## config.mk

```make
export PLATFORM = asap7
export DESIGN_NAME = obstacle_engine_flat
export DESIGN_NICKNAME = d
export VERILOG_FILES = /design/src/rtl/obstacle_engine_pkg.sv /design/src/rtl/obstacle_engine_if.sv /design/src/rtl/obstacle_engine_lfsr16.sv /design/src/rtl/obstacle_engine.sv /design/src/flat_wrapper.sv
export SDC_FILE = /design/constraint.sdc
export NUM_CORES = 1
export LEC_CHECK = 0
export BUFFER_PORTS_ARGS = -buffer_cell BUFx2_ASAP7_75t_R
export CORE_ASPECT_RATIO = 1.1
export CORE_UTILIZATION = 54
export CORNER = BC
export CTS_CLUSTER_SIZE = 12
export DETAILED_ROUTE_END_ITERATION = 16
export PLACE_DENSITY_LB_ADDON = 0.25
export SLEW_MARGIN = 20
export SYNTH_ARGS = -nofsm -noshare
export SYNTH_HDL_FRONTEND = slang
export SYNTH_HIERARCHICAL = 1
export SYNTH_MINIMUM_KEEP_SIZE = 0
export SYNTH_SLANG_ARGS = --single-unit
```

## constraint.sdc

```tcl
# times in ps, capacitances in fF
create_clock -name Clk -period 340 [get_ports Clk]
set_input_delay 0 -clock Clk [delete_from_list [all_inputs] [get_ports Clk]]
set_output_delay 0 -clock Clk [all_outputs]
set_load 1 [all_outputs]
```

## src/rtl/obstacle_engine_pkg.sv

```systemverilog
// Shared obstacle/Rex geometry, obstacle type codes and the scroll-step helper.
package obstacle_engine_pkg;

   localparam int unsigned NUM_OBS = 4;
   localparam int unsigned SPEED_W = 8;

   localparam logic [7:0] SCREEN_X = 8'd159;
   localparam logic [7:0] REX_X    = 8'd20;
   localparam logic [7:0] REX_W    = 8'd8;
   localparam logic [7:0] REX_H    = 8'd12;
   localparam logic [7:0] REX_HD   = 8'd6;
   localparam logic [7:0] OBS_W    = 8'd6;
   localparam logic [7:0] OBS_H    = 8'd10;
   localparam logic [7:0] BIRD_Y   = 8'd8;
   localparam logic [7:0] BIRD_SPD = 8'd32;
   localparam logic [7:0] INIT_GAP = 8'd40;
   localparam logic [7:0] MIN_GAP  = 8'd24;

   localparam logic [15:0] LFSR_SEED = 16'hACE1;

   typedef enum logic {
      OBS_CACTUS = 1'b0,
      OBS_BIRD   = 1'b1
   } obs_type_e;

   // Pixels scrolled per frame: 1..16, from the top nibble of the game speed
   function automatic logic [7:0] scroll_step(input logic [SPEED_W-1:0] speed);
      return {4'd0, speed[7:4]} + 8'd1;
   endfunction

endpackage

```

## src/rtl/obstacle_engine_if.sv

```systemverilog
// Control/status bundle between RexControl (master) and the obstacle engine (slave).
interface obstacle_engine_if;
   import obstacle_engine_pkg::*;

   logic                   clear;
   logic                   run_en;
   logic                   frame_tick;
   logic [SPEED_W-1:0]     speed;
   logic [7:0]             rex_y;
   logic                   rex_duck;
   logic                   hit_obs;
   logic                   pass_pulse;
   logic [NUM_OBS-1:0]     obs_valid;
   logic [8*NUM_OBS-1:0]   obs_x;
   logic [NUM_OBS-1:0]     obs_type;

   modport master (
      output clear, run_en, frame_tick, speed, rex_y, rex_duck,
      input  hit_obs, pass_pulse, obs_valid, obs_x, obs_type
   );

   modport slave (
      input  clear, run_en, frame_tick, speed, rex_y, rex_duck,
      output hit_obs, pass_pulse, obs_valid, obs_x, obs_type
   );

endinterface

```

## src/rtl/obstacle_engine_lfsr16.sv

```systemverilog
// 16-bit Fibonacci LFSR (x^16+x^14+x^13+x^11), shifts right once per enabled cycle.
module obstacle_engine_lfsr16
   import obstacle_engine_pkg::*;
(
   input  logic        Clk,
   input  logic        Reset,
   input  logic        clear,
   input  logic        en,
   output logic [15:0] q
);

   logic feedback;

   assign feedback = q[0] ^ q[2] ^ q[3] ^ q[5];

   // Seed on reset/clear, advance when enabled
   always_ff @(posedge Clk or posedge Reset) begin
      if (Reset) begin
         q <= LFSR_SEED;
      end else if (clear) begin
         q <= LFSR_SEED;
      end else if (en) begin
         q <= {feedback, q[15:1]};
      end
   end

endmodule

```

## src/rtl/obstacle_engine.sv

```systemverilog
// Obstacle spawn/scroll engine with registered collision check against Rex.
module obstacle_engine
   import obstacle_engine_pkg::*;
(
   input logic              Clk,
   input logic              Reset,
   obstacle_engine_if.slave bus
);

   localparam logic [8:0] REX_RIGHT = {1'b0, REX_X} + {1'b0, REX_W} - 9'd1;

   logic [NUM_OBS-1:0]        valid_q, valid_d;
   logic [NUM_OBS-1:0][7:0]   x_q, x_d;
   logic [NUM_OBS-1:0]        type_q, type_d;
   logic [7:0]                gap_q, gap_d;
   logic                      hit_q, hit_d;
   logic                      pass_q, pass_d;
   logic [NUM_OBS-1:0]        overlap;
   logic [15:0]               lfsr_q;
   logic                      tick;
   logic [7:0]                step;
   logic [7:0]                rex_h;
   logic                      passed;
   logic                      spawned;
   logic                      unused_lfsr;

   // A hit freezes the playfield even while run_en stays high
   assign tick        = bus.frame_tick & bus.run_en & ~hit_q;
   assign step        = scroll_step(bus.speed);
   assign rex_h       = bus.rex_duck ? REX_HD : REX_H;
   assign unused_lfsr = ^lfsr_q[15:6];

   obstacle_engine_lfsr16 u_lfsr (
      .Clk   (Clk),
      .Reset (Reset),
      .clear (bus.clear),
      .en    (tick),
      .q     (lfsr_q)
   );

   // Per-slot box overlap against Rex; sums are 9-bit so nothing wraps
   for (genvar g = 0; g < NUM_OBS; g++) begin : g_coll
      logic [8:0] ox_l, ox_r, oy_b, oy_t, ry_b, ry_t;
      assign ox_l = {1'b0, x_q[g]};
      assign ox_r = ox_l + {1'b0, OBS_W} - 9'd1;
      assign oy_b = (type_q[g] == OBS_BIRD) ? {1'b0, BIRD_Y} : 9'd0;
      assign oy_t = oy_b + {1'b0, OBS_H} - 9'd1;
      assign ry_b = {1'b0, bus.rex_y};
      assign ry_t = ry_b + {1'b0, rex_h} - 9'd1;
      assign overlap[g] = valid_q[g] & (ox_l <= REX_RIGHT) & (ox_r >= {1'b0, REX_X}) &
                          (ry_b <= oy_t) & (ry_t >= oy_b);
   end

   // Frame update: scroll/retire, pass detect, and spawn into pre-scroll free slots
   always_comb begin
      valid_d = valid_q;
      x_d     = x_q;
      type_d  = type_q;
      gap_d   = gap_q;
      passed  = 1'b0;
      spawned = 1'b0;
      if (tick) begin
         for (int i = 0; i < NUM_OBS; i++) begin
            if (valid_q[i]) begin
               if (x_q[i] < step) begin
                  valid_d[i] = 1'b0;
                  if (x_q[i] >= REX_X) passed = 1'b1;
               end else begin
                  x_d[i] = x_q[i] - step;
                  if ((x_q[i] >= REX_X) && (x_d[i] < REX_X)) passed = 1'b1;
               end
            end
         end
         if (gap_q != 8'd0) begin
            gap_d = gap_q - 8'd1;
         end else begin
            for (int i = 0; i < NUM_OBS; i++) begin
               if (!valid_q[i] && !spawned) begin
                  spawned    = 1'b1;
                  valid_d[i] = 1'b1;
                  x_d[i]     = SCREEN_X;
                  type_d[i]  = (lfsr_q[0] && (bus.speed >= BIRD_SPD)) ? OBS_BIRD : OBS_CACTUS;
               end
            end
            // No free slot leaves gap at zero so the spawn retries next frame
            if (spawned) gap_d = MIN_GAP + {3'd0, lfsr_q[5:1]};
         end
      end
      pass_d = tick & passed;
      hit_d  = hit_q | (bus.run_en & (|overlap));
   end

   // State registers; clear behaves like reset and swallows a coincident tick
   always_ff @(posedge Clk or posedge Reset) begin
      if (Reset) begin
         valid_q <= '0;
         x_q     <= '0;
         type_q  <= '0;
         gap_q   <= INIT_GAP;
         hit_q   <= 1'b0;
         pass_q  <= 1'b0;
      end else if (bus.clear) begin
         valid_q <= '0;
         x_q     <= '0;
         type_q  <= '0;
         gap_q   <= INIT_GAP;
         hit_q   <= 1'b0;
         pass_q  <= 1'b0;
      end else begin
         valid_q <= valid_d;
         x_q     <= x_d;
         type_q  <= type_d;
         gap_q   <= gap_d;
         hit_q   <= hit_d;
         pass_q  <= pass_d;
      end
   end

   assign bus.hit_obs    = hit_q;
   assign bus.pass_pulse = pass_q;
   assign bus.obs_valid  = valid_q;
   assign bus.obs_x      = x_q;
   assign bus.obs_type   = type_q;

endmodule
```

## src/flat_wrapper.sv

```systemverilog
// flat-port wrapper written by rule: the top's interface ports become plain ports
module obstacle_engine_flat import obstacle_engine_pkg::*;
  (Clk, Reset, bus_clear, bus_run_en, bus_frame_tick, bus_speed, bus_rex_y, bus_rex_duck, bus_hit_obs, bus_pass_pulse, bus_obs_valid, bus_obs_x, bus_obs_type);
  obstacle_engine_if bus_i ();
  input logic Clk;
  input logic Reset;
  input wire logic [$bits(bus_i.clear)-1:0] bus_clear;
  input wire logic [$bits(bus_i.run_en)-1:0] bus_run_en;
  input wire logic [$bits(bus_i.frame_tick)-1:0] bus_frame_tick;
  input wire logic [$bits(bus_i.speed)-1:0] bus_speed;
  input wire logic [$bits(bus_i.rex_y)-1:0] bus_rex_y;
  input wire logic [$bits(bus_i.rex_duck)-1:0] bus_rex_duck;
  output wire logic [$bits(bus_i.hit_obs)-1:0] bus_hit_obs;
  output wire logic [$bits(bus_i.pass_pulse)-1:0] bus_pass_pulse;
  output wire logic [$bits(bus_i.obs_valid)-1:0] bus_obs_valid;
  output wire logic [$bits(bus_i.obs_x)-1:0] bus_obs_x;
  output wire logic [$bits(bus_i.obs_type)-1:0] bus_obs_type;
  assign bus_i.clear = bus_clear;
  assign bus_i.run_en = bus_run_en;
  assign bus_i.frame_tick = bus_frame_tick;
  assign bus_i.speed = bus_speed;
  assign bus_i.rex_y = bus_rex_y;
  assign bus_i.rex_duck = bus_rex_duck;
  assign bus_hit_obs = bus_i.hit_obs;
  assign bus_pass_pulse = bus_i.pass_pulse;
  assign bus_obs_valid = bus_i.obs_valid;
  assign bus_obs_x = bus_i.obs_x;
  assign bus_obs_type = bus_i.obs_type;
  obstacle_engine u_core (.Clk(Clk), .Reset(Reset), .bus(bus_i));
endmodule
```

# Word-level counts from Yosys, hierarchy flattened
# Cells that the tools add are included.
# W data, S select, Z words.
[totals]
out_inout_bits = 42
register_bits = 66
[op_classes]
add_sub_neg = 25
n_reduce_logical = 26
bitwise_logic = 25
muxes = 80
eq_ne = 2
n_lt_le_gt_ge = 29
[op_table]
columns = ["op", "n"]
rows = [
  ["$mux W8", 16],
  ["$mux W32", 3],
  ["$sub A9 B1 Y9 const B", 9],
  ["$mux W1", 48],
  ["$mux W4", 11],
  ["$add A8 B3 Y9 const B", 4],
  ["$add A9 B4 Y9 const B", 4],
  ["$ge A9 B5 Y1 const B", 4],
  ["$ge A9 B9 Y1", 4],
  ["$le A8 B9 Y1", 4],
  ["$ge A8 B5 Y1 const B", 4],
  ["$le A8 B5 Y1 const B", 4],
  ["$lt A8 B5 Y1 const B", 4],
  ["$lt A8 B8 Y1", 4],
  ["$mux W16", 2],
  ["$sub A8 B8 Y8", 4],
  ["$and A1 B1 Y1", 20],
  ["$reduce_and A3 Y1", 4],
  ["$add A8 B8 Y9", 1],
  ["$ge A8 B6 Y1 const B", 1],
  ["$logic_and A1 B1 Y1", 8],
  ["$reduce_bool A2 Y1", 4],
  ["$reduce_bool A8 Y1", 1],
  ["$sub A8 B1 Y8 const B", 1],
  ["10 further kinds", 18],
]

# Longest topological paths before layout
# Gate-level depths: netlist of the first run.
[depth]
word_depth = 22
mapped_depth = 15

# Hierarchy
# Netlist of the first run, hierarchy kept.
[modules_own_cells]
columns = ["mod", "instances", "cells_per_inst", "area_per_inst_um2"]
rows = [
  ["obstacle_engine", 1, 478, 61.076],
  ["obstacle_engine_lfsr16", 1, 83, 11.883],
]

# Least setup slack after synthesis of the first run
# No wires, ideal clock.
[synth_path]
path_type = "input-to-reg"
startpoint = "in bus_speed[5]"
endpoint = "reg u_core.pass_q (netlist: u_core/bus.pass_pulse)"
required_ps = 325.3
setup_time_ps = 14.7
path_slack_ps = 8.6
t_arrival_ps = 316.7
path_stages = 15
path_cell_list = "BUFx3 -> BUFx2 -> NAND2x1 -> XNOR2x2 -> INVx1 -> FAx1 -> FAx1 -> INVx1 -> FAx1 -> OA21x2 -> AO221x1 -> OA21x2 -> NOR2x1 -> AO221x1 -> AO22x2"
[synth_between]
elab_chain_cells = 19
word_cells_on_any_way = 35
cone_classes = "add/sub (5); order compare (8); mux (17); bitwise (1); reduce/logical (4)"
[synth_lines]
columns = ["item", "line_no", "source"]
rows = [
  ["start, declared", "flat_wrapper.sv:10", "input wire logic [$bits(bus_i.speed)-1:0] bus_speed;"],
  ["$add A4 B1 Y5 *", "obstacle_engine_pkg.sv:28", "return {4'd0, speed[7:4]} + 8'd1;"],
  ["$sub A8 B8 Y8", "obstacle_engine.sv:69", "x_d[i] = x_q[i] - step;"],
  ["$lt A8 B5 Y1", "obstacle_engine.sv:70", "if ((x_q[i] >= REX_X) && (x_d[i] < REX_X)) passed = 1'b1;"],
  ["$logic_and A1 B1 Y1", "obstacle_engine.sv:70", ""],
  ["$mux W1", "obstacle_engine.sv:70", ""],
  ["$mux W1", "obstacle_engine.sv:65", "if (x_q[i] < step) begin"],
  ["$mux W1", "obstacle_engine.sv:64", "if (valid_q[i]) begin"],
  ["$mux W1, on equally long branches", "obstacle_engine.sv:70, obstacle_engine.sv:67", ""],
  ["[... 3 more ...]", "n/a", ""],
  ["$mux W1", "obstacle_engine.sv:65", ""],
  ["$mux W1", "obstacle_engine.sv:64", ""],
  ["$mux W1, on equally long branches", "obstacle_engine.sv:70, obstacle_engine.sv:67", ""],
  ["$mux W1", "obstacle_engine.sv:65", ""],
  ["$mux W1 *", "obstacle_engine.sv:64", ""],
  ["$mux W1 *", "obstacle_engine.sv:62", "if (tick) begin"],
  ["$and A1 B1 Y1 *", "obstacle_engine.sv:89", "pass_d = tick & passed;"],
  ["$mux W1 *", "obstacle_engine.sv:102", "end else if (bus.clear) begin"],
  ["end signal, assigned", "obstacle_engine.sv:115", "pass_q <= pass_d;"],
  ["end, declared", "obstacle_engine.sv:17", "logic pass_q, pass_d;"],
]
# Every way passes the cells marked *; elsewhere a longest branch is shown, timed or not.
# A chain may end at the register's enable or synchronous reset.

# Final worst setup path of the first run
[layout_path]
startpoint = "reg u_core.x_q, in the netlist u_core/bus.obs_x[24]"
endpoint = "reg u_core.pass_q (netlist: u_core/bus.pass_pulse)"
[layout_between]
elab_chain_cells = 9
word_cells_on_any_way = 12
cone_classes = "add/sub (1); order compare (3); mux (6); bitwise (1); reduce/logical (1)"
[layout_lines]
columns = ["item", "line_no", "source"]
rows = [
  ["start, declared", "obstacle_engine.sv:13", "logic [NUM_OBS-1:0][7:0] x_q, x_d;"],
  ["start signal, assigned", "obstacle_engine.sv:97", "x_q <= '0;"],
  ["start signal, assigned", "obstacle_engine.sv:104", "x_q <= '0;"],
  ["start signal, assigned", "obstacle_engine.sv:111", "x_q <= x_d;"],
  ["$sub A8 B8 Y8", "obstacle_engine.sv:69", ""],
  ["$lt A8 B5 Y1", "obstacle_engine.sv:70", ""],
  ["$logic_and A1 B1 Y1", "obstacle_engine.sv:70", ""],
  ["$mux W1", "obstacle_engine.sv:70", ""],
  ["$mux W1 *", "obstacle_engine.sv:65", ""],
  ["$mux W1 *", "obstacle_engine.sv:64", ""],
  ["$mux W1 *", "obstacle_engine.sv:62", ""],
  ["$and A1 B1 Y1 *", "obstacle_engine.sv:89", ""],
  ["$mux W1 *", "obstacle_engine.sv:102", ""],
]
# Marked as above.

==> out/metrics.yaml, run 1 <==
status:
  status: "completed"
timing:
  slew_violations: 0
  holdWs_ps: 0.440
  rsz0062_at_grt: "no"
  min_period_ps: 321
  fin_skew_ps: 3.56
  tightest_slew_ps: 196
  finalHoldViolations: 0
  max_clock_freq_ghz: 3.12
  setup-tns-final_ps: 0
  min_period_over_period_pct: 94.4
  slew_headroom_pct: 38.8
  setup-violations-final: 0
placement:
  place_inst: 747
  io_buffers: 59
  hpwl_mm: 1.26
  finalWeightedCongestion: 0.605
pwr:
  p_per_area_nw_per_um2: 7340
  leakage_uw: 0.0456
  vdd_drop_max_v: 0.00310
routing:
  vias_per_cell: 7.61
  wl_per_cell_um: 2.22
  drcViolationCount: 0
  drtAntennaViolNets: 0
  drt_first_iter_violations: 136
  first_pass_iters: 6
  drt-total-wl_mm: 1.71
  vias: 5856
grt:
  grt_pass1_vias: 5257
  grt_max_degree: 41
  grt_util_all_layers_pct: 11.5
  grt-ovfl-total: 0
  grt_pass1_wl_mm: 2.66
worst_setup_path:
  arrival_ps: 355
  startpoint_type: "flip-flop"
  path_class: "flip-flop to flip-flop"
  critical_path.top_delay_family: "compound AO/OA/AOI/OAI gates"
  setup.worst_path.end_class: "flip-flop"
  rr_worst_depth: 13
  crit_chain: "AO21x1, OA211x2, INVx1, FAx1, FAx1, INVx1, FAx1, OA21x2, AO221x1, OA21x2, NOR2x1, AO221x1, AO22x2"
  r2r_slack_ps: 19
  crit_slowest_cell: "DFFASRHQNx1"
  r2r_start: "u_core/bus.obs_x[24]"
  cp_num_cells: 13
  reg2reg_to: "u_core/bus.pass_pulse"
  path_buf_inv: 2
  cpPeakStageDelay_ps: 51
  critPathRequiredTime_ps: 374
  crit_fanout: 4
  path_common_cell: "FAx1"
clocking:
  h-tree-depth: 3
  clock_path_buffers: 2
  cts_tree: "built"
  cts.sink_count: 66
  cts_resized: 0
  cts_buffers: 9
  cts-root-buf: "BUFx4"
  insertion_delay_ps: 48
  clkTransAtPathRegs_ps: 19
die:
  die_area_um2: 185
  core_um2: 131
  ios: 64
  die_y_um: 14.2
  die_width_um: 13.1
  fp-row-count: 44
  initial_core_util_pct: 55.6
logic_synthesis:
  ys_warn_count: 34
  synth_area_per_cell_um2: 0.131
  syn-instance-count: 556
  synth_area_um2: 72.7
job:
  maxCapViolCount: 0
final_layout:
  drive_gt1_share_pct: 33.0
  stdcell_count: 770
  register_area_um2: 25.0
  multi_input_area_um2: 41.2
  finalNetCount: 706
  n_antenna_cell: 0
  n_fill_cell: 707
  area_delta_synth_final_pct: 14.1
min_path:
  hold_path_class: "input pin to async pin"
## per-layer routing
metal  GRT usage [%]  up-vias  routed length [um]  share of wire [%]
M5              3.35        0                  51                3.0
M4              2.09       54                 199                 12
M7                 0        -                   0                  0
M3              24.8      472                 902                 53
M1                 -     2085                   -                  -
M6                 0        0                   0                  0
M2              25.3     3245                 560                 33
## what timing repair did
item	in CTS	in global routing
setup buffers	0	0
hold buffers	7	0
endpoints found under the hold margin	26	0
## worst max path at each step
stage / from / endpoint / slack, ps
after floorplan: bus_speed[5] / u_core/bus.pass_pulse / 9
after global placement: u_core/bus.obs_x[24] / u_core/bus.pass_pulse / 29
after detailed placement: u_core/bus.obs_x[24] / u_core/bus.pass_pulse / 23
after CTS: u_core/bus.obs_x[24] / u_core/bus.pass_pulse / 20
after global routing: u_core/bus.obs_x[24] / u_core/bus.pass_pulse / 8
final: u_core/bus.obs_x[24] / u_core/bus.pass_pulse / 19
## flip-flops by register name (all words and copies together), names as in the netlist
name,count
u_core/bus.obs_valid,4
u_core/u_lfsr/q,16
u_core/bus.hit_obs,1
u_core/bus.obs_type,4
u_core/bus.obs_x,32
u_core/bus.pass_pulse,1
u_core/gap_q,8
## worst min-delay path, delay by kind of cell
family / cells / cell delay, ps
buffers and inverters: 4 / 77
## where the power goes
part	internal, uW	total (uW)	switching, uW
clock	111	231	120
sequential	200	215	14.6
combinational	72.9	163	90.3
total	384	609	225
## metrics by stage
stage	utilization [%]	area, um2	worst slack, ps	power [uW]
global route	63.4	83.0	8.25	626
floorplan	-	75.5	8.59	358
global placement	61.6	80.7	28.5	377
detailed placement	61.6	80.7	23.0	380
CTS	63.4	83.0	19.6	609
finish	63.4	83.0	19.2	609
## layout make-up
class / instances / share of cell area (%)
multi-input cells: 373 / 49.6
flip-flops and latches: 66 / 30.2
repair buffers: 79 / 7.17
inverters: 82 / 4.32
tie cells: 66 / 3.48
well taps: 88 / 3.09
clock buffers: 11 / 1.67
clock inverters: 5 / 0.510
## cells in the final DEF, fill, tap and decap left out, types with 3 or more instances in the layout
master       count
BUFx3           13
TIEHIx1         66
OR4x1            6
DFFASRHQNx1     66
FAx1             7
AO21x1          48
XOR2x2           4
OR3x1           22
OR2x2           13
AO221x1          6
AND4x2           3
AO32x1          15
AOI221x1         6
BUFx2           66
NAND2x1         41
OA21x2          26
MAJx2            3
AND4x1           5
AOI21x1         11
AND2x4           3
OR5x1            4
AND3x1          22
OAI21x1         14
AND5x1           4
BUFx4            9
OA211x2         24
OAI22x1          6
INVx4            4
AND2x2          20
NOR2x1          17
INVx1           82
XNOR2x2         18
No activity file was read; power rests on OpenSTA's default activity.
==> inputs of run 2 (changes only) <==
--- a/config.mk
+++ b/config.mk
@@ -12,7 +12,7 @@
 export CTS_CLUSTER_SIZE = 12
 export DETAILED_ROUTE_END_ITERATION = 16
 export PLACE_DENSITY_LB_ADDON = 0.25
-export SLEW_MARGIN = 20
+export REMOVE_ABC_BUFFERS = 1
 export SYNTH_ARGS = -nofsm -noshare
 export SYNTH_HDL_FRONTEND = slang
 export SYNTH_HIERARCHICAL = 1
==> out/metrics.yaml, run 2 (synthesized netlist as in run 1, its figures left out) <==
status:
  status: "complete, but fails checks"
  violations: "negative hold slack"
final_layout:
  multi_input_area_um2: 41.2  # unchanged
  area_delta_synth_final_pct: 14.2
  n_fill_cell: 725  # +2.5%
  register_area_um2: 25.0  # unchanged
  fin_util_pct: 63.5  # +0.078 points
  n_antenna_cell: 0  # unchanged
  largest_reg_flops: 32  # unchanged
  finalNetCount: 708  # +0.28%
  drive_gt1_share_pct: 33.2  # +0.20 points
  stdcell_count: 772  # +0.26%
  final_common_cell: "INVx1"
  final_cell_mix: "INVx1, DFFASRHQNx1, TIEHIx1, BUFx2, AO21x1"
  finalInstanceArea_um2: 83.1  # +0.12%
clocking:
  h-tree-depth: 3  # unchanged
  clock_path_buffers: 2  # unchanged
  cts_tree: "built"
  cts_buffers: 9  # unchanged
  cts-root-buf: "BUFx4"
  clkTransAtPathRegs_ps: 19  # about the same
  insertion_delay_ps: 47  # about the same
  cts.sink_count: 66  # unchanged
  postCtsSetupBuffers: 0  # unchanged
worst_setup_path:
  setup.worst_path.end_class: "flip-flop"
  crit_slowest_cell: "DFFASRHQNx1"
  crit_fanout: 4  # unchanged
  critical_path.top_delay_family: "compound AO/OA/AOI/OAI gates"
  path_buf_inv: 2  # unchanged
  path_common_cell: "FAx1"
  crit_chain: "AO21x1, OA211x2, INVx1, FAx1, FAx1, INVx1, FAx1, OA21x2, AO221x1, OA21x2, NOR2x1, AO221x1, AO22x2"
  cpPeakStageDelay_ps: 51  # about the same
  startpoint_type: "flip-flop"
  critPathRequiredTime_ps: 374  # about the same
  path_class: "flip-flop to flip-flop"
  arrival_ps: 356  # about the same
routing:
  vias_per_cell: 7.49  # -1.5%
  drt_first_iter_violations: 117  # -14%
  drtAntennaViolNets: 0  # unchanged
  drt-total-wl_mm: 1.65  # -3.4%
  wl_per_cell_um: 2.14  # -3.7%
  drcViolationCount: 0  # unchanged
  vias: 5784  # -1.2%
  first_pass_iters: 4  # -2
timing:
  setup-violations-final: 0  # unchanged
  min_period_ps: 322  # +1.54 ps
  setup_slack_ps: 17.6  # -1.54 ps
  min_period_over_period_pct: 94.8  # +0.45 points
  fin_skew_ps: 3.00  # -0.565 ps
  holdWs_ps: -0.783  # -1.22 ps
  slew_headroom_pct: 37.9  # -0.89 points
  rsz0062_at_grt: "no"
  max_clock_freq_ghz: 3.10  # -0.48%
  slew_violations: 0  # unchanged
  tightest_slew_ps: 199  # +2.86 ps
  finalHoldViolations: 1  # +1
placement:
  place_inst: 750  # +0.40%
  io_buffers: 59  # unchanged
  finalWeightedCongestion: 0.610  # +0.88%
  dp_slack_ps: 22.9  # -0.129 ps
  dpl_cell_area_um2: 80.9  # +0.33%
  hpwl_mm: 1.25  # -1.1%
die:
  die_area_um2: 185  # unchanged
  fp-row-count: 44  # unchanged
  initial_core_util_pct: 55.6  # unchanged
  die_y_um: 14.2  # unchanged
  die_width_um: 13.1  # unchanged
  ios: 64  # unchanged
  core_um2: 131  # unchanged
grt:
  grt_max_degree: 31  # -24%
  grt_pass1_vias: 5307  # +0.95%
  grt_util_all_layers_pct: 11.2  # -0.26 points
  grt_pass1_wl_mm: 2.64  # -0.72%
  grt-ovfl-total: 0  # unchanged
min_path:
  hold_path_class: "input pin to async pin"
pwr:
  p_per_area_nw_per_um2: 7180  # -2.3%
  vdd_drop_max_v: 0.00365  # +18%
  leakage_uw: 0.0455  # -0.24%
job:
  maxCapViolCount: 0  # unchanged
==> run 2: worst paths after layout <==
| path | start | to | slack, ps | depth (start not counted) |
|---|---|---|---|---|
| hold reg to reg | u_core/bus.obs_x[22] | u_core/bus.obs_x[22] | 47 | 1 |
| setup reg to reg | u_core/bus.obs_x[24] | u_core/bus.pass_pulse | 18 | 13 |
| setup / recovery | u_core/bus.obs_x[24] | u_core/bus.pass_pulse | 18 | 13 |
| min in group Clk | bus_run_en | u_core/bus.hit_obs | 3 | 5 |
| hold / removal | Reset | u_core/u_lfsr/q[12] | -0.8 | 4 |
| max in group asynchronous | Reset | u_core/bus.obs_valid[0] | 241 | 4 |
==> run 2: final cells by class <==
cell class	instances	area share [%]
multi-input combinational	373	49.5
clock buffer	11	1.53
sequential	66	30.1
tap	88	3.09
inverter	82	4.32
tie	66	3.47
timing repair buffer	81	7.39
clock inverter	5	0.544
==> run 2: metrics by stage <==
step | power, uW | hold WS [ps] | TNS (ps)
6_report | 596 | -0.783 | 0
5_1_grt | 615 | 0.545 | 0
4_1_cts | 597 | 0.496 | 0
3_5_place_dp | 381 | 29.1 | 0
3_3_place_gp | 379 | 28.2 | 0
2_1_floorplan | 345 | -5.42 | -165
==> run 2: where the power goes <==
part	internal, uW	leakage, uW	total, uW	switching (uW)
clock	99.3	0.00133	217	118
sequential	200	0.00697	215	14.5
combinational	74.4	0.0372	164	89.7
total	374	0.0455	596	222
==> run 2: routing by layer <==
| metal | share of wire [%] | vias to the layer above | wire length, um | GRT usage (%) |
|---|---|---|---|---|
| M1 | - | 2089 | - | - |
| M2 | 34 | 3188 | 560 | 25.6 |
| M3 | 51 | 452 | 841 | 23.2 |
| M4 | 12 | 55 | 196 | 2.68 |
| M5 | 3.4 | 0 | 56 | 3.01 |
| M6 | 0 | 0 | 0 | 0 |
| M7 | 0 | - | 0 | 0 |
==> run 2: worst min-delay path, stage by stage <==
cell and delay (ps):
BUFx2 10, BUFx2 13, BUFx2 12, INVx1 40
==> run 2: what timing repair did <==
action                    4_1_cts  5_1_grt
hold endpoints to repair       25        0
resized for setup               0        0
hold buffers                    6        0
==> inputs of run 3 (changes only) <==
--- a/config.mk
+++ b/config.mk
@@ -11,7 +11,7 @@
 export CORNER = BC
 export CTS_CLUSTER_SIZE = 12
 export DETAILED_ROUTE_END_ITERATION = 16
-export PLACE_DENSITY_LB_ADDON = 0.25
+export PLACE_DENSITY = 0.79
 export REMOVE_ABC_BUFFERS = 1
 export SYNTH_ARGS = -nofsm -noshare
 export SYNTH_HDL_FRONTEND = slang
==> out/metrics.yaml, run 3 (synthesized netlist as in run 1, its figures left out) <==
worst_setup_path:
  crit_slowest_cell: "DFFASRHQNx1"
  arrival_ps: 360  # +3 ps
  path_class: "flip-flop to flip-flop"
  cpPeakStageDelay_ps: 51  # about the same
  startpoint_type: "flip-flop"
  setup.worst_path.end_class: "flip-flop"
  path_common_cell: "FAx1"
  critPathRequiredTime_ps: 373  # about the same
  critical_path.top_delay_family: "compound AO/OA/AOI/OAI gates"
  path_buf_inv: 2  # unchanged
  crit_chain: "AO21x1, OA211x2, INVx1, FAx1, FAx1, INVx1, FAx1, OA21x2, AO221x1, OA21x2, NOR2x1, AO221x1, AO22x2"
  crit_fanout: 4  # unchanged
status:
  status: "completed"
routing:
  vias_per_cell: 7.51  # +0.20%
  vias: 5803  # +0.33%
  first_pass_iters: 4  # unchanged
  drt_first_iter_violations: 178  # +52%
  drtAntennaViolNets: 0  # unchanged
  drt-total-wl_mm: 1.69  # +1.9%
  wl_per_cell_um: 2.18  # +1.8%
  drcViolationCount: 0  # unchanged
timing:
  setup_slack_ps: 13.6  # -4.03 ps
  slew_headroom_pct: 64.2  # +26 points
  tightest_slew_ps: 115  # -84.2 ps
  min_period_over_period_pct: 96.0  # +1.2 points
  max_clock_freq_ghz: 3.06  # -1.2%
  fin_skew_ps: 4.34  # +1.34 ps
  min_period_ps: 326  # +4.03 ps
  setup-violations-final: 0  # unchanged
  rsz0062_at_grt: "no"
  finalHoldViolations: 0  # -1
  slew_violations: 0  # unchanged
clocking:
  cts_hold_buf: 10  # +4
  h-tree-depth: 3  # unchanged
  clock_path_buffers: 2  # unchanged
  cts_tree: "built"
  cts-root-buf: "BUFx4"
  cts_buffers: 9  # unchanged
  insertion_delay_ps: 48  # +2 ps
  cts_resized: 0  # unchanged
  postCtsSetupBuffers: 0  # unchanged
  cts.sink_count: 66  # unchanged
  clkTransAtPathRegs_ps: 19  # about the same
final_layout:
  multi_input_area_um2: 41.2  # unchanged
  largest_reg_flops: 32  # unchanged
  finalNetCount: 709  # +0.14%
  fin_util_pct: 63.5  # about the same
  area_delta_synth_final_pct: 14.3  # about the same
  drive_gt1_share_pct: 33.3  # +0.098 points
  final_cell_mix: "INVx1, BUFx2, DFFASRHQNx1, TIEHIx1, AO21x1"
  register_area_um2: 25.0  # unchanged
  final_common_cell: "INVx1"
  finalInstanceArea_um2: 83.1  # about the same
  n_antenna_cell: 0  # unchanged
  n_fill_cell: 671  # -7.4%
job:
  maxCapViolCount: 0  # unchanged
placement:
  dp_slack_ps: 21.3  # -1.59 ps
  finalWeightedCongestion: 0.609  # -0.25%
  dpl_cell_area_um2: 80.7  # -0.32%
  hpwl_mm: 1.26  # +1.1%
  io_buffers: 59  # unchanged
die:
  core_um2: 131  # unchanged
  die_width_um: 13.1  # unchanged
  die_area_um2: 185  # unchanged
  die_y_um: 14.2  # unchanged
  ios: 64  # unchanged
  initial_core_util_pct: 55.6  # unchanged
  fp-row-count: 44  # unchanged
pwr:
  vdd_drop_max_v: 0.00295  # -19%
  leakage_uw: 0.0455  # about the same
  p_per_area_nw_per_um2: 7230  # +0.73%
min_path:
  hold_path_class: "input pin to flip-flop"
grt:
  grt-ovfl-total: 0  # unchanged
  grt_pass1_wl_mm: 2.68  # +1.4%
  grt_pass1_vias: 5473  # +3.1%
  grt_util_all_layers_pct: 11.5  # +0.31 points
  grt_max_degree: 40  # +29%
-- run 3: changes by cell type in the layout (fill, tap and decap cells not counted) --
cell / before / now
BUFx2: 65 / 69
BUFx3: 16 / 13
BUFx8: 2 / 0
INVx5: 2 / 4
BUFx12: 0 / 1
INVx4: 2 / 1
-- run 3: per-stage QoR --
stage / hold slack, ps / setup TNS (ps) / power, uW / cells
3_3_place_gp: 20.2 / 0 / 377 / 747
3_5_place_dp: 21.3 / 0 / 379 / 747
5_1_grt: 0.271 / 0 / 617 / 773
6_report: 1.92 / 0 / 601 / 773
4_1_cts: 1.56 / 0 / 599 / 773
2_1_floorplan: -5.42 / -165 / 345 / 587
-- run 3: where the power goes --
group          internal, uW  switching, uW
clock                  95.7            126
sequential              200           14.6
combinational          74.0           90.0
total                   370            231
-- run 3: final timing paths --
kind	cells past startpoint	startpoint	to	slack, ps
min in group asynchronous	6	Reset	u_core/gap_q[5]	5
worst min register to register	2	u_core/u_lfsr/q[6]	u_core/u_lfsr/q[6]	47
worst max register to register	13	u_core/bus.obs_x[24]	u_core/bus.pass_pulse	14
worst min-delay path	5	bus_run_en	u_core/bus.hit_obs	2
worst max-delay path	13	u_core/bus.obs_x[24]	u_core/bus.pass_pulse	14
max in group asynchronous	6	Reset	u_core/u_lfsr/q[0]	264
-- run 3: per-layer routing --
metal	GRT usage [%]	vias to the layer above	routed length, um
M7	0	-	0
M2	24.7	3205	541
M3	23.9	440	862
M5	4.56	0	83
M4	2.92	66	198
M6	0	0	0
M1	-	2092	-
-- run 3: layout make-up --
cell class / count / share of cell area, %
tap: 88 / 3.09
sequential: 66 / 30.1
inverter: 82 / 4.32
timing repair buffer: 82 / 7.42
clock inverter: 6 / 0.684
multi-input combinational: 373 / 49.5
clock buffer: 10 / 1.39
tie: 66 / 3.47
-- run 3: worst reg2reg max path: stages, from the launching register on --
cell	delay, ps
DFFASRHQNx1	51
AO21x1	20
OA211x2	26
INVx1	10
FAx1	18
FAx1	21
INVx1	13
FAx1	49
OA21x2	20
AO221x1	21
OA21x2	18
NOR2x1	8
AO221x1	18
AO22x2	19
